This design was run with a modified .lib file in place of the original IHP SG13G2 PDK's. Gate delays, capacitances and power were changed (see the excerpt below), so these are not the results of the original IHP SG13G2. The PDK's .lef, .gds and wire RC files are unchanged.

File: src/rtl/i2c_pkg.sv
// Shared types and constants for the I2C slave register file.
// Contents: FSM state enum, synchronizer depth, bit-counter width and
// the SDA levels used for ACK/NACK on the bus.
package i2c_pkg;

  localparam int I2C_SYNC_STAGES = 2;
  localparam int BIT_CNT_W       = 4;   // counts 0..8 received/sent bits

  localparam logic [BIT_CNT_W-1:0] BITS_PER_BYTE = 4'd8;
  localparam logic [BIT_CNT_W-1:0] LAST_BIT      = 4'd7;

  localparam logic SDA_ACK  = 1'b0;
  localparam logic SDA_NACK = 1'b1;

  typedef enum logic [3:0] {
    ST_IDLE,
    ST_ADDR,
    ST_ADDR_ACK,
    ST_REG,
    ST_REG_ACK,
    ST_WDATA,
    ST_WDATA_ACK,
    ST_RDATA,
    ST_RDATA_ACK,
    ST_WAIT
  } i2c_state_e;

endpackage

File: src/rtl/i2c_bus_sync.sv
// Bus front end: 2-FF synchronizers on SCL/SDA plus one edge register,
// producing single-cycle bus-event pulses in the clk domain.
// Ports:
//   clk, rst_n          system clock, async active-low reset
//   scl_i, sda_i        raw bus pins
//   sda                 synchronized SDA level
//   scl_rise, scl_fall  SCL edge pulses
//   start_det, stop_det SDA fall / rise while SCL is high
module i2c_bus_sync
  import i2c_pkg::*;
(
  input  logic clk,
  input  logic rst_n,
  input  logic scl_i,
  input  logic sda_i,
  output logic sda,
  output logic scl_rise,
  output logic scl_fall,
  output logic start_det,
  output logic stop_det
);

  logic [I2C_SYNC_STAGES-1:0] scl_sr, sda_sr;
  logic scl, scl_d, sda_d;

  // Reset to the idle-bus level so release of reset never fakes an event.
  always_ff @(posedge clk or negedge rst_n) begin
    if (!rst_n) begin
      scl_sr <= '1;
      sda_sr <= '1;
      scl_d  <= 1'b1;
      sda_d  <= 1'b1;
    end else begin
      scl_sr <= {scl_sr[I2C_SYNC_STAGES-2:0], scl_i};
      sda_sr <= {sda_sr[I2C_SYNC_STAGES-2:0], sda_i};
      scl_d  <= scl_sr[I2C_SYNC_STAGES-1];
      sda_d  <= sda_sr[I2C_SYNC_STAGES-1];
    end
  end

  assign scl       = scl_sr[I2C_SYNC_STAGES-1];
  assign sda       = sda_sr[I2C_SYNC_STAGES-1];
  assign scl_rise  =  scl & ~scl_d;
  assign scl_fall  = ~scl &  scl_d;
  assign start_det =  scl & scl_d & ~sda &  sda_d;
  assign stop_det  =  scl & scl_d &  sda & ~sda_d;

endmodule

File: src/rtl/i2c_slave_regs.sv
// I2C slave byte register file with auto-incrementing pointer.
// Optional read support is built when I2C_SLAVE_READ_EN is defined;
// otherwise R/W=1 addressing is NACKed.
// Ports:
//   clk, rst_n    system clock, async active-low reset
//   scl_i, sda_i  bus pins (SDA is the resolved wired-AND level)
//   sda_oe        1 = pull SDA low
//   wr_stb        one-cycle pulse per committed byte, with wr_adr / wr_dat
//   busy          addressed and transfer in progress
//   err_ovr       sticky pointer wrap during a write, cleared on START
module i2c_slave_regs
  import i2c_pkg::*;
#(
  parameter logic [6:0] SLV_ADR = 7'h38,
  parameter int         REG_AW  = 4
) (
  input  logic              clk,
  input  logic              rst_n,
  input  logic              scl_i,
  input  logic              sda_i,
  output logic              sda_oe,
  output logic              wr_stb,
  output logic [REG_AW-1:0] wr_adr,
  output logic [7:0]        wr_dat,
  output logic              busy,
  output logic              err_ovr
);

  localparam int DEPTH = 2**REG_AW;

  logic sda_s, scl_rise, scl_fall, start_det, stop_det, bus_ev;
  i2c_state_e state, state_nxt;
  logic [BIT_CNT_W-1:0] bit_cnt;
  logic [7:0] shreg;
  logic [REG_AW-1:0] ptr;
  logic [7:0] mem [DEPTH];
  logic fall_d, oe_nxt, byte_done, adr_hit, wr_smp;
  logic [1:0] vld_pipe;  // [0]: commit byte, [1]: advance pointer
`ifdef I2C_SLAVE_READ_EN
  logic [7:0] tx;
  logic m_ack;
`endif

  i2c_bus_sync u_sync (
    .clk(clk), .rst_n(rst_n), .scl_i(scl_i), .sda_i(sda_i),
    .sda(sda_s), .scl_rise(scl_rise), .scl_fall(scl_fall),
    .start_det(start_det), .stop_det(stop_det)
  );

  assign bus_ev    = start_det | stop_det;
  assign byte_done = (bit_cnt == BITS_PER_BYTE);
  assign adr_hit   = (shreg[7:1] == SLV_ADR);
  assign wr_smp    = scl_rise & ~bus_ev & (state == ST_WDATA) & (bit_cnt == LAST_BIT);

  // State register
  always_ff @(posedge clk or negedge rst_n) begin
    if (!rst_n) state <= ST_IDLE;
    else        state <= state_nxt;
  end

  // Next state: bus conditions beat SCL edges; phases advance on SCL fall
  always_comb begin
    state_nxt = state;
    if (start_det)     state_nxt = ST_ADDR;
    else if (stop_det) state_nxt = ST_IDLE;
    else if (scl_fall) begin
      case (state)
        ST_ADDR:
          if (byte_done) begin
`ifdef I2C_SLAVE_READ_EN
            state_nxt = adr_hit ? ST_ADDR_ACK : ST_WAIT;
`else
            state_nxt = (adr_hit && !shreg[0]) ? ST_ADDR_ACK : ST_WAIT;
`endif
          end
`ifdef I2C_SLAVE_READ_EN
        ST_ADDR_ACK:  state_nxt = shreg[0] ? ST_RDATA : ST_REG;
        ST_RDATA:     if (byte_done) state_nxt = ST_RDATA_ACK;
        ST_RDATA_ACK: state_nxt = m_ack ? ST_RDATA : ST_WAIT;
`else
        ST_ADDR_ACK:  state_nxt = ST_REG;
`endif
        ST_REG:       if (byte_done) state_nxt = ST_REG_ACK;
        ST_REG_ACK:   state_nxt = ST_WDATA;
        ST_WDATA:     if (byte_done) state_nxt = ST_WDATA_ACK;
        ST_WDATA_ACK: state_nxt = ST_WDATA;
        default:      state_nxt = state;
      endcase
    end
  end

  // SDA drive level for the low phase that starts at the current fall
  always_comb begin
    oe_nxt = 1'b0;
    case (state)
      ST_ADDR_ACK, ST_REG_ACK, ST_WDATA_ACK: oe_nxt = 1'b1;
`ifdef I2C_SLAVE_READ_EN
      ST_RDATA: oe_nxt = ~tx[7];
`endif
      default:  oe_nxt = 1'b0;
    endcase
  end

  // Datapath: shifter, bit counter, pointer, strobes, SDA driver
  always_ff @(posedge clk or negedge rst_n) begin
    if (!rst_n) begin
      bit_cnt  <= '0;
      shreg    <= '0;
      ptr      <= '0;
      fall_d   <= 1'b0;
      vld_pipe <= '0;
      sda_oe   <= 1'b0;
      wr_stb   <= 1'b0;
      wr_adr   <= '0;
      wr_dat   <= '0;
      busy     <= 1'b0;
      err_ovr  <= 1'b0;
`ifdef I2C_SLAVE_READ_EN
      tx       <= '0;
      m_ack    <= 1'b0;
`endif
    end else begin
      fall_d   <= scl_fall & ~bus_ev;
      vld_pipe <= {vld_pipe[0], wr_smp};
      wr_stb   <= 1'b0;
      if (bus_ev) begin
        bit_cnt <= '0;
        sda_oe  <= 1'b0;
        busy    <= 1'b0;
        if (start_det) err_ovr <= 1'b0;
      end else begin
        if (fall_d) sda_oe <= oe_nxt;
        if (scl_rise && !byte_done) begin
          if (state inside {ST_ADDR, ST_REG, ST_WDATA}) begin
            shreg   <= {shreg[6:0], sda_s};
            bit_cnt <= bit_cnt + 1'b1;
          end
`ifdef I2C_SLAVE_READ_EN
          if (state == ST_RDATA) bit_cnt <= bit_cnt + 1'b1;
`endif
        end
        if (scl_fall && byte_done) bit_cnt <= '0;
        if (scl_fall && state == ST_ADDR && state_nxt == ST_ADDR_ACK) busy <= 1'b1;
        if (scl_fall && state == ST_REG && byte_done) ptr <= shreg[REG_AW-1:0];
`ifdef I2C_SLAVE_READ_EN
        if (scl_rise && state == ST_RDATA_ACK) m_ack <= (sda_s == SDA_ACK);
        if (scl_fall) begin
          if (state_nxt == ST_RDATA && state != ST_RDATA) tx <= mem[ptr];
          else if (state == ST_RDATA && !byte_done)       tx <= {tx[6:0], 1'b0};
          if (state == ST_RDATA && byte_done)             ptr <= ptr + 1'b1;
        end
`endif
      end
      // Completed bytes commit even if a bus event follows immediately
      if (vld_pipe[0]) begin
        wr_stb <= 1'b1;
        wr_adr <= ptr;
        wr_dat <= shreg;
      end
      if (vld_pipe[1]) begin
        ptr <= ptr + 1'b1;
        if (&ptr) err_ovr <= 1'b1;
      end
    end
  end

  always_ff @(posedge clk or negedge rst_n) begin
    if (!rst_n) begin
      for (int i = 0; i < DEPTH; i++) mem[i] <= '0;
    end else if (vld_pipe[0]) begin
      mem[ptr] <= shreg;
    end
  end

endmodule
File: config.mk
export PLATFORM = ihp-sg13g2
export DESIGN_NAME = i2c_slave_regs
export DESIGN_NICKNAME = d
export VERILOG_FILES = /design/src/rtl/i2c_pkg.sv /design/src/rtl/i2c_bus_sync.sv /design/src/rtl/i2c_slave_regs.sv
export SDC_FILE = /design/constraint.sdc
export NUM_CORES = 1
export LEC_CHECK = 0
export BUFFER_PORTS_ARGS = -buffer_cell sg13g2_buf_2
export CAP_MARGIN = 20
export CELL_PAD_IN_SITES_DETAIL_PLACEMENT = 1
export CELL_PAD_IN_SITES_GLOBAL_PLACEMENT = 1
export CORE_MARGIN = 17
export CORE_UTILIZATION = 33
export DETAILED_ROUTE_END_ITERATION = 10
export GPL_TIMING_DRIVEN = 0
export LIB_FILES = /design/modified/sg13g2_stdcell_typ_1p20V_25C.lib
export PLACE_DENSITY_LB_ADDON = 0.25
export SYNTH_ARGS = -nofsm -noshare
export SYNTH_HDL_FRONTEND = slang
export SYNTH_SLANG_ARGS = --single-unit
File: constraint.sdc
create_clock -name clk -period 2.34 [get_ports clk]
set_clock_uncertainty 0.05 [all_clocks]
set_input_delay 0.468 -clock clk [delete_from_list [all_inputs] [get_ports clk]]
set_output_delay 0.468 -clock clk [all_outputs]
set_load 0.02 [all_outputs]
File: ihp-sg13g2_excerpts/config.mk
# Excerpt of ihp-sg13g2/config.mk
# A value set with ?= is a default, which the design's own settings replace.
export DONT_USE_CELLS += \
sg13g2_lgcp_1 \
sg13g2_sighold \
sg13g2_slgcp_1 \
sg13g2_dfrbp_2
export IO_PLACER_V ?= Metal2
export IO_PLACER_H ?= Metal3
export CORE_MARGIN ?= 17.5
export PLACE_DENSITY ?= 0.65
export MIN_ROUTING_LAYER    ?= Metal2
export MAX_ROUTING_LAYER    ?= Metal5
File: ihp-sg13g2_excerpts/tech.lef
# Excerpt of ihp-sg13g2/lef/sg13g2_tech.lef
LAYER Metal2
  TYPE ROUTING ;
  DIRECTION VERTICAL ;
  PITCH 0.48 ;
  WIDTH 0.20 ;
END Metal2
LAYER Metal3
  TYPE ROUTING ;
  DIRECTION HORIZONTAL ;
  PITCH 0.42 ;
  WIDTH 0.20 ;
END Metal3
LAYER Metal4
  TYPE ROUTING ;
  DIRECTION VERTICAL ;
  PITCH 0.48 ;
  WIDTH 0.20 ;
END Metal4
LAYER Metal5
  TYPE ROUTING ;
  DIRECTION HORIZONTAL ;
  PITCH 0.42 ;
  WIDTH 0.20 ;
END Metal5
# Excerpt of ihp-sg13g2/lef/sg13g2_stdcell.lef
SITE CoreSite
  CLASS CORE ;
  SIZE 0.48 BY 3.78 ;
END CoreSite
File: ihp-sg13g2_excerpts/setRC.tcl
# Excerpt of ihp-sg13g2/setRC.tcl
# Resistance in kohm and capacitance in pF, per um of wire. Final timing uses extracted values instead.
set_layer_rc -layer Metal2 -resistance 2.53519E-03 -capacitance 1.69121E-04
set_layer_rc -layer Metal3 -resistance 1.54329E-03 -capacitance 1.82832E-04
set_layer_rc -layer Metal4 -resistance 6.31424E-04 -capacitance 1.66454E-04
set_layer_rc -layer Metal5 -resistance 6.84051E-04 -capacitance 8.57431E-05
set_wire_rc -signal -resistance 2.07259E-03 -capacitance 1.73072E-04
set_wire_rc -clock -resistance 2.48603E-03 -capacitance 1.44812E-04
File: ihp-sg13g2_excerpts/modified/cells.lib
/* modified .lib (not the original values) */
/* An excerpt, not the whole library; the values are the modified ones that the flow read. It holds,
   for a selection of cell families, the type with the most total area after synthesis of run 1. It
   also covers part of the worst setup path after layout of run 1. Delay tables are given for some
   arcs of that path, cut to the rows and columns near its slews and loads. Of an arc's conditions,
   only those that set its delay on the path are kept. The other tables are samples, cut to their
   first index points. Other cells, attributes and tables are omitted. */
/* /design/modified/sg13g2_stdcell_typ_1p20V_25C.lib (modified) */
library (sg13g2_stdcell_typ_1p20V_25C) {
  delay_model : table_lookup;
  capacitive_load_unit (1,pf);
  leakage_power_unit : "1pW";
  time_unit : "1ns";
  voltage_unit : "1V";
  input_threshold_pct_fall : 50;
  input_threshold_pct_rise : 50;
  nom_voltage : 1.2;
  output_threshold_pct_fall : 50;
  output_threshold_pct_rise : 50;
  slew_lower_threshold_pct_fall : 20;
  slew_lower_threshold_pct_rise : 20;
  slew_upper_threshold_pct_fall : 80;
  slew_upper_threshold_pct_rise : 80;
  power_lut_template (POWER_7x7ds1) {
    variable_1 : input_transition_time;
    variable_2 : total_output_net_capacitance;
  }
  lu_table_template (TIMING_DELAY_7x7ds1) {
    variable_1 : input_net_transition;
    variable_2 : total_output_net_capacitance;
  }
  power_lut_template (passive_POWER_7x1ds1) {
    variable_1 : input_transition_time;
  }
  cell (sg13g2_a21oi_1) {
    area : 9.072;
    cell_leakage_power : 89.2921;
    pin (Y) {
      direction : "output";
      function : "!((A1*A2)+B1)";
      timing () {
        related_pin : "A1";
        timing_sense : negative_unate;
        timing_type : combinational;
        cell_rise (TIMING_DELAY_7x7ds1) {
          index_1 ("0.0186, 0.0966");
          index_2 ("0.001, 0.0234");
          values ( \
            "0.0637979, 0.243036", \
            "0.098801, 0.28718" \
          );
        }
      }
    }
    pin (A1) {
      direction : "input";
      capacitance : 0.00283308;
      rise_capacitance : 0.00280676;
      fall_capacitance : 0.0028594;
    }
    pin (A2) {
      direction : "input";
      capacitance : 0.00286652;
      rise_capacitance : 0.00291007;
      fall_capacitance : 0.00282297;
    }
    pin (B1) {
      direction : "input";
      capacitance : 0.00270559;
      rise_capacitance : 0.00277187;
      fall_capacitance : 0.00263932;
    }
  }
  cell (sg13g2_and2_1) {
    area : 9.072;
    cell_leakage_power : 85.3182;
    pin (X) {
      direction : "output";
      function : "(A*B)";
      timing () {
        related_pin : "A";
        timing_sense : positive_unate;
        timing_type : combinational;
        cell_rise (TIMING_DELAY_7x7ds1) {
          index_1 ("0.0186, 0.0966, 0.174");
          index_2 ("0.001, 0.0234");
          values ( \
            "0.133258, 0.271515", \
            "0.197959, 0.338172", \
            "0.240418, 0.382292" \
          );
        }
      }
    }
    pin (A) {
      direction : "input";
      capacitance : 0.00274596;
      rise_capacitance : 0.00274792;
      fall_capacitance : 0.002744;
    }
    pin (B) {
      direction : "input";
      capacitance : 0.00273901;
      rise_capacitance : 0.00279666;
      fall_capacitance : 0.00268136;
    }
  }
  cell (sg13g2_buf_1) {
    area : 7.2576;
    cell_leakage_power : 119.142;
    pin (X) {
      direction : "output";
      function : "A";
      timing () {
        related_pin : "A";
        timing_sense : positive_unate;
        timing_type : combinational;
        cell_rise (TIMING_DELAY_7x7ds1) {
          index_1 ("0.0966, 0.174");
          index_2 ("0.0234, 0.039, 0.0648");
          values ( \
            "0.193996, 0.250738, 0.344097", \
            "0.222013, 0.278646, 0.372163" \
          );
        }
      }
    }
    pin (A) {
      direction : "input";
      capacitance : 0.0026708;
      rise_capacitance : 0.00270542;
      fall_capacitance : 0.00263618;
    }
  }
  cell (sg13g2_dfrbpq_1) {
    area : 48.9888;
    cell_leakage_power : 479.885;
    pin (Q) {
      direction : "output";
      function : "IQ";
      timing () {
        related_pin : "CLK";
        timing_sense : non_unate;
        timing_type : rising_edge;
        cell_fall (TIMING_DELAY_7x7ds1) {
          index_1 ("0.0186, 0.0966, 0.174");
          index_2 ("0.001, 0.0234, 0.039");
          values ( \
            "0.249942, 0.338771, 0.394844", \
            "0.310868, 0.399902, 0.456197", \
            "0.351827, 0.440813, 0.497047" \
          );
        }
      }
    }
    pin (CLK) {
      direction : "input";
      capacitance : 0.00249271;
      rise_capacitance : 0.00267242;
      fall_capacitance : 0.00228306;
      internal_power () {
        rise_power (passive_POWER_7x1ds1) {
          index_1 ("0.0186, 0.0966");
          values ( \
            "0.00762229, 0.00735574" \
          );
        }
      }
    }
    pin (D) {
      direction : "input";
      capacitance : 0.00127766;
      rise_capacitance : 0.00126858;
      fall_capacitance : 0.00128675;
    }
    pin (RESET_B) {
      direction : "input";
      capacitance : 0.00457799;
      rise_capacitance : 0.00458693;
      fall_capacitance : 0.00457054;
    }
    ff (IQ,IQN) {
      clear : "RESET_B'";
      clocked_on : "CLK";
      next_state : "D";
    }
  }
  cell (sg13g2_inv_1) {
    area : 5.4432;
    cell_leakage_power : 49.1425;
    pin (Y) {
      direction : "output";
      function : "!(A)";
      timing () {
        related_pin : "A";
        timing_sense : negative_unate;
        timing_type : combinational;
        cell_rise (TIMING_DELAY_7x7ds1) {
          index_1 ("0.0186, 0.0966");
          index_2 ("0.001, 0.0234");
          values ( \
            "0.0374278, 0.154512", \
            "0.0724968, 0.23183" \
          );
        }
      }
    }
    pin (A) {
      direction : "input";
      capacitance : 0.00278143;
      rise_capacitance : 0.00283162;
      fall_capacitance : 0.00273124;
    }
  }
  cell (sg13g2_mux2_1) {
    area : 18.144;
    cell_leakage_power : 238.949;
    pin (X) {
      direction : "output";
      function : "(!S*A0)+(S*A1)";
      timing () {
        related_pin : "S";
        timing_sense : negative_unate;
        timing_type : combinational;
        when : "(A0 * !A1)";
        cell_fall (TIMING_DELAY_7x7ds1) {
          index_1 ("0.174, 0.3294, 0.6408");
          index_2 ("0.001, 0.0234");
          values ( \
            "0.347879, 0.466475", \
            "0.402808, 0.521573", \
            "0.483151, 0.60196" \
          );
        }
      }
      internal_power () {
        related_pin : "S";
        rise_power (POWER_7x7ds1) {
          index_1 ("0.0186, 0.0966");
          index_2 ("0.001, 0.0234, 0.039");
          values ( \
            "0.00880447, 0.00917365, 0.00920032", \
            "0.00871587, 0.00906633, 0.00912298" \
          );
        }
      }
    }
    pin (A0) {
      direction : "input";
      capacitance : 0.00261372;
      rise_capacitance : 0.00265363;
      fall_capacitance : 0.0025738;
    }
    pin (A1) {
      direction : "input";
      capacitance : 0.00271153;
      rise_capacitance : 0.00275129;
      fall_capacitance : 0.00267178;
    }
    pin (S) {
      direction : "input";
      capacitance : 0.00474729;
      rise_capacitance : 0.00479079;
      fall_capacitance : 0.00470379;
    }
  }
  cell (sg13g2_nand2_1) {
    area : 7.2576;
    cell_leakage_power : 89.3702;
    pin (Y) {
      direction : "output";
      function : "!(A*B)";
    }
    pin (A) {
      direction : "input";
      capacitance : 0.0024819;
      rise_capacitance : 0.00251777;
      fall_capacitance : 0.00244603;
    }
    pin (B) {
      direction : "input";
      capacitance : 0.00256118;
      rise_capacitance : 0.00266259;
      fall_capacitance : 0.00245977;
    }
  }
  cell (sg13g2_nand2b_1) {
    area : 9.072;
    pin (Y) {
      direction : "output";
      function : "!(!A_N*B)";
      timing () {
        related_pin : "A_N";
        timing_sense : positive_unate;
        timing_type : combinational;
        cell_fall (TIMING_DELAY_7x7ds1) {
          index_1 ("0.0186, 0.0966, 0.174");
          index_2 ("0.001, 0.0234");
          values ( \
            "0.097108, 0.245963", \
            "0.14703, 0.296805", \
            "0.178002, 0.328237" \
          );
        }
      }
    }
    pin (A_N) {
      direction : "input";
      capacitance : 0.00192827;
      rise_capacitance : 0.00195401;
      fall_capacitance : 0.00190254;
    }
    pin (B) {
      direction : "input";
      capacitance : 0.00260182;
      rise_capacitance : 0.00270359;
      fall_capacitance : 0.00250005;
    }
  }
  cell (sg13g2_nor2_1) {
    area : 7.2576;
    cell_leakage_power : 106.971;
    pin (Y) {
      direction : "output";
      function : "!(A+B)";
      internal_power () {
        related_pin : "B";
        rise_power (POWER_7x7ds1) {
          index_1 ("0.0186, 0.0966");
          index_2 ("0.001, 0.0234, 0.039");
          values ( \
            "0.00285555, 0.00338965, 0.00339286", \
            "0.00274891, 0.00306585, 0.00311126" \
          );
        }
      }
    }
    pin (A) {
      direction : "input";
      capacitance : 0.00374004;
      rise_capacitance : 0.00370498;
      fall_capacitance : 0.00377509;
    }
    pin (B) {
      direction : "input";
      capacitance : 0.00359044;
      rise_capacitance : 0.00368111;
      fall_capacitance : 0.00349977;
    }
  }
  cell (sg13g2_nor2_2) {
    area : 10.8864;
    pin (Y) {
      direction : "output";
      function : "!(A+B)";
      timing () {
        related_pin : "B";
        timing_sense : negative_unate;
        timing_type : combinational;
        cell_rise (TIMING_DELAY_7x7ds1) {
          index_1 ("0.0186, 0.0966, 0.174, 0.3294");
          index_2 ("0.001, 0.0234");
          values ( \
            "0.0338564, 0.108256", \
            "0.0562275, 0.145234", \
            "0.0677391, 0.176158", \
            "0.0837037, 0.223447" \
          );
        }
      }
    }
    pin (A) {
      direction : "input";
      capacitance : 0.00713808;
      rise_capacitance : 0.00708185;
      fall_capacitance : 0.00719432;
    }
    pin (B) {
      direction : "input";
      capacitance : 0.00689331;
      rise_capacitance : 0.00707388;
      fall_capacitance : 0.00671274;
    }
  }
  cell (sg13g2_o21ai_1) {
    area : 9.072;
    cell_leakage_power : 103.845;
    pin (Y) {
      direction : "output";
      function : "!((A1+A2)*B1)";
      timing () {
        related_pin : "A1";
        timing_sense : negative_unate;
        timing_type : combinational;
        cell_rise (TIMING_DELAY_7x7ds1) {
          index_1 ("0.0186, 0.0966, 0.174");
          index_2 ("0.001, 0.0234");
          values ( \
            "0.0862255, 0.288479", \
            "0.122999, 0.330281", \
            "0.14691, 0.366057" \
          );
        }
      }
    }
    pin (A1) {
      direction : "input";
      capacitance : 0.00343898;
      rise_capacitance : 0.00353346;
      fall_capacitance : 0.0033445;
    }
    pin (A2) {
      direction : "input";
      capacitance : 0.00340741;
      rise_capacitance : 0.00359809;
      fall_capacitance : 0.00321673;
    }
    pin (B1) {
      direction : "input";
      capacitance : 0.00327382;
      rise_capacitance : 0.00336561;
      fall_capacitance : 0.00318203;
    }
  }
  cell (sg13g2_or3_1) {
    area : 12.7008;
    cell_leakage_power : 143.869;
    pin (X) {
      direction : "output";
      function : "(A+B+C)";
      timing () {
        related_pin : "A";
        timing_sense : positive_unate;
        timing_type : combinational;
        cell_fall (TIMING_DELAY_7x7ds1) {
          index_1 ("0.174, 0.3294, 0.6408");
          index_2 ("0.001, 0.0234, 0.039");
          values ( \
            "0.198498, 0.283171, 0.32565", \
            "0.22935, 0.317602, 0.360591", \
            "0.27114, 0.36646, 0.410844" \
          );
        }
      }
    }
    pin (A) {
      direction : "input";
      capacitance : 0.00225698;
      rise_capacitance : 0.00226618;
      fall_capacitance : 0.00224778;
    }
    pin (B) {
      direction : "input";
      capacitance : 0.00219904;
      rise_capacitance : 0.00223101;
      fall_capacitance : 0.00216707;
    }
    pin (C) {
      direction : "input";
      capacitance : 0.00209068;
      rise_capacitance : 0.00217447;
      fall_capacitance : 0.0020069;
    }
  }
  cell (sg13g2_xnor2_1) {
    area : 14.5152;
    cell_leakage_power : 229.825;
    pin (Y) {
      direction : "output";
      function : "!(A^B)";
      timing () {
        related_pin : "A";
        timing_sense : non_unate;
        timing_type : combinational;
        cell_rise (TIMING_DELAY_7x7ds1) {
          index_1 ("0.0186, 0.0966");
          index_2 ("0.001, 0.0234");
          values ( \
            "0.0603797, 0.206921", \
            "0.090951, 0.242627" \
          );
        }
      }
    }
    pin (A) {
      direction : "input";
      capacitance : 0.00579044;
      rise_capacitance : 0.00582463;
      fall_capacitance : 0.00575626;
    }
    pin (B) {
      direction : "input";
      capacitance : 0.00524096;
      rise_capacitance : 0.0052629;
      fall_capacitance : 0.00521902;
    }
  }
}
Results with the modified .lib:
======== Word level (Yosys, flattened, before mapping) ========
Index checks and enable logic that the tools add are counted.
cells by class
  equal/unequal tests ..................... 11
  bitwise operators ....................... 17
  add/sub/neg operators ................... 2
  reduce and logical (&&, ||, !) cells .... 21
  multiplexer cells ....................... 25
operator list
  cell                   number
  $mux W4                14
  $pmux W4 S5            1
  $eq A4 B3 Y1 const B   4
  $eq A4 B2 Y1 const B   3
  $and A1 B1 Y1          11
  $mux W1                10
  $reduce_bool A3 Y1     3
  $add A4 B1 Y4 const B  2
  $eq A7 B6 Y1 const B   1
  $logic_and A1 B1 Y1    7
  $reduce_bool A2 Y1     3
  $not A1 Y1             5
  $eq A4 B1 Y1 const B   1
  $eq A4 B4 Y1 const B   1
  $reduce_and A2 Y1      2
  $reduce_and A4 Y1      1
  $reduce_and A3 Y1      1
  $reduce_or A3 Y1       1
  $logic_not A1 Y1       2
  $ne A2 B1 Y1 const B   1
  $reduce_or A2 Y1       1
  $or A1 B1 Y1           1
storage, ports and cells
  input bits .............................. 4
  flip-flop bits (word level) ............. 45
  word-level logic and storage cells ...... 92
  output and inout port bits .............. 16

======== Longest topological paths before layout ========
Gate-level depths: netlist of run 1.
  depth in word-level cells ............... 12
  depth in mapped cells ................... 6
  mapped depth without buffers ............ 5

======== Modules after synthesis ========
Synthesis of run 1 repeated with hierarchy kept, for this count alone.
unflattened totals
  cells, all modules ...................... 169
  area, all modules ....................... 3507.2 sq um
by module, submodules not included
  module          sequential area each (sq um)  cells each  instances  area an instance (sq um)
  i2c_slave_regs  1861.6                        155         1          3118.9
  i2c_bus_sync    293.9                         14          1          388.3

======== Least setup slack after synthesis of run 1 ========
OpenSTA, ideal clock, no wires.
  path kind ............................... flip-flop to flip-flop
  from .................................... register bit_cnt[3]
  to ...................................... register ptr[3]
  setup time .............................. 0.212 ns
  cell stages (with the launch flop) ...... 7
  setup slack ............................. 0.596 ns
  arrival time ............................ 1.482 ns
  buffers on the path ..................... 1
  clock period less this slack ............ 1.744 ns
  required time ........................... 2.078 ns
  path through ............................ dfrbpq_1 > inv_1 > nor3_2 > nand4_1 > buf_4 > mux2_1 > mux2_1
between the ends
  word-level cells in the longest chain between the ends .. 4
ends and longest elaborated chain
  item                                 RTL line               RTL
  from (decl)                          i2c_slave_regs.sv:33   logic [BIT_CNT_W-1:0] bit_cnt;
  from (signal assigned)               i2c_slave_regs.sv:136  bit_cnt <= bit_cnt + 1'b1;
  $eq A4 B4 Y1                         i2c_slave_regs.sv:51   assign byte_done = (bit_cnt == BITS_PER_BYTE);
  $logic_and A1 B1 Y1                  i2c_slave_regs.sv:144  if (scl_fall && state == ST_REG && byte_done) ptr <= shreg[REG_AW-1:0];
  $reduce_bool A2 Y1 (no source line)  n/a
  $reduce_and A2 Y1 (no source line)   n/a
  to (signal assigned)                 i2c_slave_regs.sv:144
  to (signal assigned)                 i2c_slave_regs.sv:161  ptr <= ptr + 1'b1;
  to (decl)                            i2c_slave_regs.sv:35   logic [REG_AW-1:0] ptr;
No other way between the ends.
A chain may end at the register's enable or synchronous reset.

======== Worst setup path after layout of run 1 ========
  from .................................... register state[3]
  to ...................................... register shreg[6]
between the ends
  word-level cells in the longest chain between the ends .. 3
  elaborated cells on any way between the ends .. 5
  classes of those cells .................. 3 x eq/ne; 2 x reduce/logical
ends and longest elaborated chain
  item                                    RTL line               RTL
  from (decl)                             i2c_slave_regs.sv:32   i2c_state_e state, state_nxt;
  from (signal assigned)                  i2c_slave_regs.sv:58   else state <= state_nxt;
  $eq A4 B1 Y1 (tied with other cells)    i2c_slave_regs.sv:134  if (state inside {ST_ADDR, ST_REG, ST_WDATA}) begin
  $reduce_bool A3 Y1 (*)                  i2c_slave_regs.sv:134
  $reduce_and A3 Y1 (no source line) (*)  n/a
  to (signal assigned)                    i2c_slave_regs.sv:135  shreg <= {shreg[6:0], sda_s};
  to (decl)                               i2c_slave_regs.sv:34   logic [7:0] shreg;
Every way passes the cells marked *; elsewhere a longest branch is shown, timed or not.

======== Cells and area after synthesis of run 1, for the excerpt's cell types ========
instances and area
  cell                           number  total area (sq um)
  dfrbpq_1                       44      2155.5
  mux2_1                         25      453.6
  nor2_1                         17      123.4
  xnor2_1                        5       72.6
  inv_1                          13      70.8
  o21ai_1                        7       63.5
  nand2_1                        7       50.8
  a21oi_1                        4       36.3
  nand2b_1                       4       36.3
  and2_1                         3       27.2
  or3_1                          2       25.4
  buf_1                          3       21.8
  nor2_2                         1       10.9
  types not in the excerpt (15)  27      310.2
  total                          162     3458.2

======== Cell delays on the worst setup path of the routed design of run 1 ========
With extracted wires. A load is pins plus wire; the timer also models wire resistance, so a delay can differ from the table's value at that load.
start of the path
  path kind ............................... flip-flop to flip-flop
  launch clock arrival .................... 0.3244 ns
arcs
  cell      arc       transitions   input wire delay (ns)  input transition (ns)  load (pF)  arc delay (ns)  arrival at the output (ns)
  dfrbpq_1  CLK -> Q  rise -> fall  0.0000                 0.0575                 0.0205     0.3577          0.6821
  nand2b_1  A_N -> Y  fall -> fall  0.0003                 0.1144                 0.0190     0.2744          0.9567
  or3_1     A -> X    fall -> fall  0.0002                 0.2041                 0.0041     0.2162          1.1731
  buf_1     A -> X    fall -> fall  0.0000                 0.0427                 0.0255     0.1600          1.3331
  nor2_2    B -> Y    fall -> rise  0.0002                 0.1107                 0.0181     0.1289          1.4622
  buf_1     A -> X    rise -> rise  0.0002                 0.1115                 0.0480     0.2882          1.7506
  mux2_1    S -> X    rise -> fall  0.0007                 0.2600                 0.0036     0.3921          2.1434
end of the path
  arrival time ............................ 2.1434 ns
  required time ........................... 2.4157 ns
  setup slack ............................. 0.2723 ns

Results with the modified .lib:
==> impl_metrics.yaml, run 1 <==
outcome:
  status: "complete, no violations"
final_layout:
  final_core_util: 0.385
  drive_above_1_share: 0.158
  num_antenna_cells: 0
  area_growth_pct: 11.3
  fin_cells: 202
  final_common_cell: "dfrbpq_1"
  final_area_um2: 3850
  mostFrequentLayoutCells: "44 x dfrbpq_1, 25 x mux2_1, 19 x buf_2, 17 x nor2_1, 15 x buf_1"
  fin_nets: 204
  final.fill_count: 675
floorplanning:
  die_x_um: 136
  die_h_um: 136
  start_util: 0.346
  num_rows: 26
  io-pin-count: 20
  die_area_um2: 18600
  coreArea_um2: 10000
  tap_cells: 0
worst_setup_path:
  worstSetupPathType: "flop to flop"
  rr_endpoint: "shreg[6]"
  critPathRequiredTime_ps: 2420
  r2r_setup_slack_ps: 270
  reg2regPathDepth: 6
  crit_path_end_kind: "flop"
  critPathLaunchType: "flop"
  cp.arrival_ps: 2140
  r2r_start: "state[3]"
  cp_max_fo: 8
placed_design:
  dp_worst_setup_slack_ps: 302
  placed_cell_area_um2: 3690
  dp.cells: 189
  place.gp.congestion: 0.471
  dp_hpwl_mm: 4.26
  io_buffers: 19
sta:
  tightest_slew_ps: 373
  slew_headroom: 0.851
  fmax_mhz: 484
  period_share: 0.884
  hold_ws_ps: 249
  drv_fanout: 0
  final_hold_viol_count: 0
  setup_viol: 0
  fin_setup_tns_ps: 0
  timing.final.ws_setup_ps: 272
  period_needed_ps: 2070
  rsz0062_at_grt: "false"
  drv_slew: 0
power_and_ir_drop:
  vdd_ir_drop_max_v: 0.00147
  finalPower_mw: 1.32
  power.leakage_nw: 465
  p_per_area_nw_per_um2: 344
global_route:
  grt_pass1_vias: 1374
  antenna_found_initial: 0
  grt_max_degree: 9
  grt.total_usage: 0.0462
  grt_pass1_wl_mm: 9.09
  gr-total-overflow: 0
cts:
  clkSlewWorstSetupHoldPaths_ps: 60
  htree_levels: 3
  cts_tree: "built"
  cts_resized: 0
  hold_buffers: 0
  clockRootBuffer: "buf_4"
  cts_buffer_depth: 2
  clk_latency_ps: 330
  cts_sinks: 44
  cts-buffers-inserted: 9
  cts_setup_buffers: 0
job:
  drv_cap: 0
synthesis:
  ys_ff_latch: 44
  ys_seq_area_frac: 0.623
  syn_area_um2: 3460
  synth.avg_cell_area_um2: 21.3
  yosysWarningCount: 1
  synth_cell_type_count: 28
  syn_inst: 162
  syn-num-nets: 166
route:
  first_pass_iters: 4
  ant_nets: 0
  wirelength_mm: 5.72
  drtIter0Drc: 58
  drc: 0
  dr_total_vias: 1248
  routed_via_density: 6.18
  wl_per_cell_um: 28.3
hold_path:
  whs_endpoint: "u_sync.scl_sr[0]"
  hp-class: "input pin to flop"
  min_path_cells: 2
  holdCritStartpoint: "scl_i"
[layer usage]
metal | vias up | wire (um) | track usage | part of all wire
Metal5 | - | 0 | 0 | 0
Metal3 | 8 | 2500 | 0.0721 | 0.44
Metal4 | 0 | 47 | 0 | 0.0082
Metal1 | 668 | - | - | -
Metal2 | 572 | 3180 | 0.118 | 0.56
[power by group]
part / total, mW / internal (mW) / switching (mW)
clock: 0.350 / 0.185 / 0.165
combinational: 0.125 / 0.0653 / 0.0595
sequential: 0.850 / 0.780 / 0.0698
[synth_stat cells]
master,n,area [um^2]
and3_1,1,12.7
nand2_1,7,50.8
nor2_1,17,123
a21o_1,1,12.7
buf_4,1,14.5
nand2b_1,4,36.3
and2_1,3,27.2
nor3_2,1,16.3
a22oi_1,2,21.7
xor2_1,2,29.0
or2_1,1,9.07
nor3_1,3,27.2
mux2_1,25,454
a221oi_1,1,14.5
o21ai_1,7,63.5
inv_1,13,70.8
nor4_1,4,43.5
or3_1,2,25.4
nand3_1,3,27.2
xnor2_1,5,72.6
nor2b_1,1,9.07
nor2_2,1,10.9
dfrbpq_1,44,2160
nand2b_2,1,14.5
nand4_1,4,43.5
a21oi_1,4,36.3
and4_1,1,14.5
buf_1,3,21.8
[state kept, by name (all words and copies together), names as in the netlist, 2 cells and up]
signal,count
ptr,4
u_sync.sda_sr,2
wr_adr,4
bit_cnt,4
wr_dat,8
shreg,8
vld_pipe,2
u_sync.scl_sr,2
state,4
[kinds of logic after synthesis]
kind of cell,Yosys count,share of synthesized area
flip-flops,44,0.623
multiplexers,25,0.131
buffers and inverters,17,0.0310
AND/OR/NAND/NOR,54,0.142
AO/OA/AOI/OAI,15,0.0430
XOR/XNOR,7,0.0294
[worst max-delay path, cell delays in order, from the launching register on]
cell and delay (ps):
dfrbpq_1 360, nand2b_1 270, or3_1 220, buf_1 160, nor2_2 130, buf_1 290
mux2_1 390
[worst max path at each step]
stage	startpoint	cells past startpoint	to
floorplan	bit_cnt[3]	6	ptr[3]
global placement	shreg[0]	5	state[0]
CTS	state[3]	6	shreg[6]
finish	state[3]	6	shreg[6]
global route	state[1]	6	shreg[4]
detailed placement	state[3]	6	shreg[6]
[final cells by class]
type / count / area, um^2 / area share
inverter: 13 / 70.8 / 0.0184
clock buffer: 13 / 160 / 0.0415
buffer: 4 / 36.3 / 0.00943
timing repair buffer: 27 / 230 / 0.0599
sequential: 44 / 2160 / 0.560
multi-input combinational: 101 / 1200 / 0.311
Note: power is estimated with default switching activity, not from simulation.
==> run 2, diff against run 1 <==
- ABC_AREA: default -> 1
- CTS_BUF_LIST: default -> sg13g2_buf_16
Results with the modified .lib:
==> run 2 against run 1 <==
Effect of this change: sequential power decreased by 2.5%; worst setup slack got worse by 39 ps; wire length increased by 5.5%; synthesized cell count increased by 28%; non-clock buffer count increased by 3; synthesized area increased by 1.4%; sequential cell count unchanged; count of clock-buffer cells in the layout decreased by 4; global-route usage increased by 0.11 points; hold slack improved by 14 ps; utilization increased by 3.1 points; final area increased by 9.1%.
==> impl_metrics.yaml, run 2 <==
outcome:
  status: "complete, no violations"
synthesis:
  syn-num-nets: 211
  yosysWarningCount: 1
  ys.flop_type: "dfrbpq_1"
  synth.most_common_cell: "dfrbpq_1"
  ys_top_cells_by_count: "44 x dfrbpq_1, 43 x nor2_1, 24 x a21oi_1, 23 x inv_1, 17 x nand2_1"
  synth_comb_area_leader: "simple AND/OR/NAND/NOR gates"
  synth_xor_area_frac: 0
  ys_seq_area_frac: 0.615
  syn_inst: 207
  synth_area_leaders: "dfrbpq_1 61%, nor2_1 8.9%, a21oi_1 6.2%, inv_1 3.6%, nand2_1 3.5%"
  yosys.area_share.simple: 0.219
  synth_cell_type_count: 22
  synth.avg_cell_area_um2: 16.9
  synth_top_area_cell: "dfrbpq_1"
  synth_compound_area_frac: 0.103
  yosys.area.top_type_share: 0.615
  ys_ff_latch: 44
  synthMuxAreaShare: 0.0103
  syn_area_um2: 3510
final_layout:
  mostFrequentLayoutCells: "44 x dfrbpq_1, 43 x nor2_1, 27 x inv_1, 24 x a21oi_1, 20 x buf_2"
  fin_cells: 251
  area_growth_pct: 19.7
  reg_top3: "shreg (8), wr_dat (8)"
  num_antenna_cells: 0
  drive_above_1_share: 0.175
  final.fill_count: 703
  final_common_cell: "dfrbpq_1"
  fin_nets: 253
global_route:
  gr-total-overflow: 0
  grt.total_usage: 0.0473
  grt_max_degree: 9
  grt_pass1_wl_mm: 9.94
  antenna_found_initial: 0
  grt_pass1_vias: 1622
route:
  first_pass_iters: 4
  wirelength_mm: 6.03
  wl_per_cell_um: 24.0
  ant_nets: 0
  drc: 0
  drtIter0Drc: 47
  routed_via_density: 5.74
  dr_total_vias: 1441
worst_setup_path:
  cp.arrival_ps: 2070
  cp_max_fo: 8
  crit_path_end_kind: "flop"
  critPathRequiredTime_ps: 2300
  worstSetupPathType: "flop to flop"
  critPathLaunchType: "flop"
floorplanning:
  coreArea_um2: 10100
  io-pin-count: 20
  die_area_um2: 18800
  start_util: 0.347
  die_h_um: 137
  num_rows: 26
  tap_cells: 0
  die_x_um: 137
sta:
  slew_headroom: 0.874
  period_needed_ps: 2110
  setup_viol: 0
  final_hold_viol_count: 0
  timing.final.ws_setup_ps: 233
  drv_slew: 0
  rsz0062_at_grt: "false"
  fin_setup_tns_ps: 0
  hold_ws_ps: 264
  drv_fanout: 0
  period_share: 0.900
  tightest_slew_ps: 315
  fmax_mhz: 475
cts:
  cts_sinks: 44
  clk_latency_ps: 230
  cts-buffers-inserted: 9
  cts_setup_buffers: 0
  hold_buffers: 0
  htree_levels: 3
  clockRootBuffer: "buf_16"
  cts_resized: 0
  cts_buffer_depth: 2
  cts_tree: "built"
  clkSlewWorstSetupHoldPaths_ps: 30
power_and_ir_drop:
  vdd_ir_drop_max_v: 0.00368
  p_per_area_nw_per_um2: 457
  finalPower_mw: 1.92
  power.leakage_nw: 447
hold_path:
  hp-class: "flop to flop"
placed_design:
  dp.cells: 238
  dp_hpwl_mm: 4.56
  dp_worst_setup_slack_ps: 297
  io_buffers: 19
  place.gp.congestion: 0.455
job:
  drv_cap: 0
-- run 2: cell count changes in the layout (fill, tap and decap cells not counted), sizes merged, moves of 4 or more --
cell,change
inv,+18
nor2,+28
a21oi,+20
xnor2,-5
o21ai,+4
nor2b,+6
nand2,+15
mux2,-23
-- run 2: kinds of logic after synthesis --
group,count (synthesis)
simple gates,92
flops,44
compound gates,39
buf+inv,30
mux,2
-- run 2: report_power, final --
part           total [mW]  switching, mW  internal, mW
combinational       0.193          0.120        0.0730
clock               0.894          0.243         0.651
sequential          0.829         0.0484         0.781
total                1.92          0.411          1.50
-- run 2: layout make-up --
cell class              instances  area, um^2  share of cell area
plain buffers                   3        23.6             0.00562
clock buffers                   9         408              0.0973
clock inverters                 4        21.8             0.00519
inverters                      27         161              0.0385
multi-input cells             133        1170               0.278
flip-flops and latches         44        2160               0.514
repair buffers                 31         259              0.0618
-- run 2: path summary, 6_finish.rpt --
| check | from | endpoint | slack [ps] | cells after the start |
|---|---|---|---|---|
| setup / recovery | state[2] | shreg[3] | 230 | 7 |
| hold / removal | u_sync.sda_sr[0] | u_sync.sda_sr[1] | 260 | 0 |
| setup reg to reg | state[2] | shreg[3] | 230 | 7 |
| hold reg to reg | u_sync.sda_sr[0] | u_sync.sda_sr[1] | 260 | 0 |
| max in group asynchronous | rst_n | u_sync.sda_d | 740 | 4 |
| min in group asynchronous | rst_n | state[3] | 740 | 2 |
-- run 2: worst max-delay path, stage by stage, from the launching register on --
cell,delay [ps]
dfrbpq_1,380
inv_1,260
o21ai_1,300
nor2_2,120
buf_1,250
buf_2,190
buf_1,190
a21oi_1,150
-- run 2: stage by stage --
stage | utilization | instance area [um^2]
after floorplan | - | 3510
after CTS | 0.416 | 4200
final | 0.416 | 4200
after detailed placement | 0.373 | 3770
after global placement | 0.364 | 3680
after global routing | 0.416 | 4200
-- run 2: layer usage --
metal | vias to the layer above | track usage | share of wire | routed length, um
Metal1 | 789 | - | - | -
Metal2 | 646 | 0.117 | 0.53 | 3180
Metal3 | 6 | 0.0770 | 0.47 | 2840
Metal4 | 0 | 0 | 0.0028 | 17
Metal5 | - | 0 | 0 | 0
==> run 3, diff against run 2 <==
--- a/config.mk
+++ b/config.mk
@@ -17,4 +17,5 @@
 export GPL_TIMING_DRIVEN = 0
 export LIB_FILES = /design/modified/sg13g2_stdcell_typ_1p20V_25C.lib
+export MAX_ROUTING_LAYER = Metal4
 export PLACE_DENSITY_LB_ADDON = 0.25
 export SYNTH_ARGS = -nofsm -noshare
--- a/constraint.sdc
+++ b/constraint.sdc
@@ -3,3 +3,3 @@
 set_input_delay 0.468 -clock clk [delete_from_list [all_inputs] [get_ports clk]]
 set_output_delay 0.468 -clock clk [all_outputs]
-set_load 0.02 [all_outputs]
+set_load 0.005 [all_outputs]
Results with the modified .lib:
==> run 3 against run 2 <==
Effect of this change: fmax is 0.54% higher; non-clock buffer count stayed put; combinational power hardly changed; sequential power hardly changed; utilization stayed put; register-to-register slack hardly changed; highest routed layer unchanged; final area stayed put; total power is 0.19% lower; sequential share of layout area stayed put.
==> impl_metrics.yaml, run 3 (same netlist as run 2, synthesis figures left out) <==
outcome:
  status: "complete, no violations"
sta:
  hold_ws_ps: 265
  fmax_mhz: 477
  tightest_slew_ps: 315
  rsz0062_at_grt: "false"
  slew_headroom: 0.874
  period_needed_ps: 2100
  fin_setup_tns_ps: 0
  setup_viol: 0
  drv_slew: 0
  final_hold_viol_count: 0
  drv_fanout: 0
  period_share: 0.895
global_route:
  grt_pass1_wl_mm: 9.97
  grt.total_usage: 0.0660
  gr-total-overflow: 0
  grt_max_degree: 9
  grt_pass1_vias: 1632
  antenna_found_initial: 0
floorplanning:
  tap_cells: 0
  coreArea_um2: 10100
  die_x_um: 137
  num_rows: 26
  io-pin-count: 20
  die_h_um: 137
  die_area_um2: 18800
  start_util: 0.347
power_and_ir_drop:
  switchingPower_uw: 408
  swShare: 0.213
  clockPowerShare: 0.466
  power.leakage_nw: 447
  vdd_ir_drop_max_v: 0.00368
  p_per_area_nw_per_um2: 456
  finalPower_mw: 1.91
  seqPwrFrac: 0.433
  power.internal_mw: 1.50
  combPwrFrac: 0.100
final_layout:
  final_common_cell: "dfrbpq_1"
  num_antenna_cells: 0
  mostFrequentLayoutCells: "44 x dfrbpq_1, 43 x nor2_1, 27 x inv_1, 24 x a21oi_1, 20 x buf_2"
  area_growth_pct: 19.7
  final_area_um2: 4200
  fin_cells: 251
  final.fill_count: 703
  drive_above_1_share: 0.175
  fin_nets: 253
  reg_top3: "shreg (8), wr_dat (8)"
route:
  first_pass_iters: 3
  drtIter0Drc: 51
  wl_per_cell_um: 24.1
  drc: 0
  wirelength_mm: 6.04
  ant_nets: 0
  routed_via_density: 5.67
  dr_total_vias: 1424
cts:
  cts_buffer_depth: 2
  clk_latency_ps: 230
  htree_levels: 3
  cts_sinks: 44
  cts_tree: "built"
  cts-buffers-inserted: 9
  cts_resized: 0
  hold_buffers: 0
  clkSlewWorstSetupHoldPaths_ps: 30
  cts_setup_buffers: 0
  clockRootBuffer: "buf_16"
worst_setup_path:
  critPathRequiredTime_ps: 2300
  worstSetupPathType: "flop to flop"
  crit_path_end_kind: "flop"
  cp_max_fo: 8
  crit_start: "state[2]"
  critPathLaunchType: "flop"
  r2r_start: "state[2]"
  cp.arrival_ps: 2060
placed_design:
  place.gp.congestion: 0.560
  io_buffers: 19
  placed_cell_area_um2: 3770
  dp.cells: 238
  dp_hpwl_mm: 4.56
hold_path:
  holdCritStartpoint: "u_sync.sda_sr[0]"
  hp-class: "flop to flop"
job:
  drv_cap: 0
run 3: cell counts in the layout (fill, tap and decap cells not counted):
Identical to the previous run, type by type.
run 3: area by class of cell:
type                       instances  area, um^2  share of cell area
buffer                             3        23.6             0.00562
multi-input combinational        133        1170               0.278
clock buffer                       9         408              0.0973
timing repair buffer              31         259              0.0618
clock inverter                     4        21.8             0.00519
inverter                          27         161              0.0385
sequential                        44        2160               0.514
run 3: worst max-delay path, stage by stage (launching register included):
cell	delay, ps
dfrbpq_1	380
inv_1	260
o21ai_1	300
nor2_2	120
buf_1	250
buf_2	180
buf_1	190
a21oi_1	150
run 3: routing by layer:
layer / vias up / part of all wire / GRT usage / routed length [um]
Metal1: 788 / - / - / -
Metal3: 4 / 0.47 / 0.0766 / 2810
Metal2: 632 / 0.53 / 0.118 / 3210
Metal4: 0 / 0.0018 / 0 / 11
Metal5: - / 0 / - / 0
run 3: per-stage QoR:
step,util,worst slack (ps)
floorplan,-,871
global placement,0.364,570
detailed placement,0.373,297
CTS,0.416,257
global route,0.416,6.21
finish,0.416,245
run 3: final timing paths:
kind / endpoint / slack (ps) / cells after the start
max: shreg[3] / 240 / 7
min: u_sync.sda_sr[1] / 260 / 0
max reg2reg: shreg[3] / 240 / 7
min reg2reg: u_sync.sda_sr[1] / 260 / 0
max in group asynchronous: u_sync.sda_d / 750 / 4
min in group asynchronous: state[3] / 720 / 2
run 3: power groups by stage:
| stage | clock network (mW) | logic (mW) | registers, mW |
|---|---|---|---|
| detailed placement | 0 | 0.194 | 0.837 |
| CTS | 0.909 | 0.195 | 0.831 |
| finish | 0.892 | 0.191 | 0.829 |
| global route | 0.935 | 0.223 | 0.838 |
| floorplan | 0 | 0.138 | 0.825 |
| global placement | 0 | 0.181 | 0.836 |
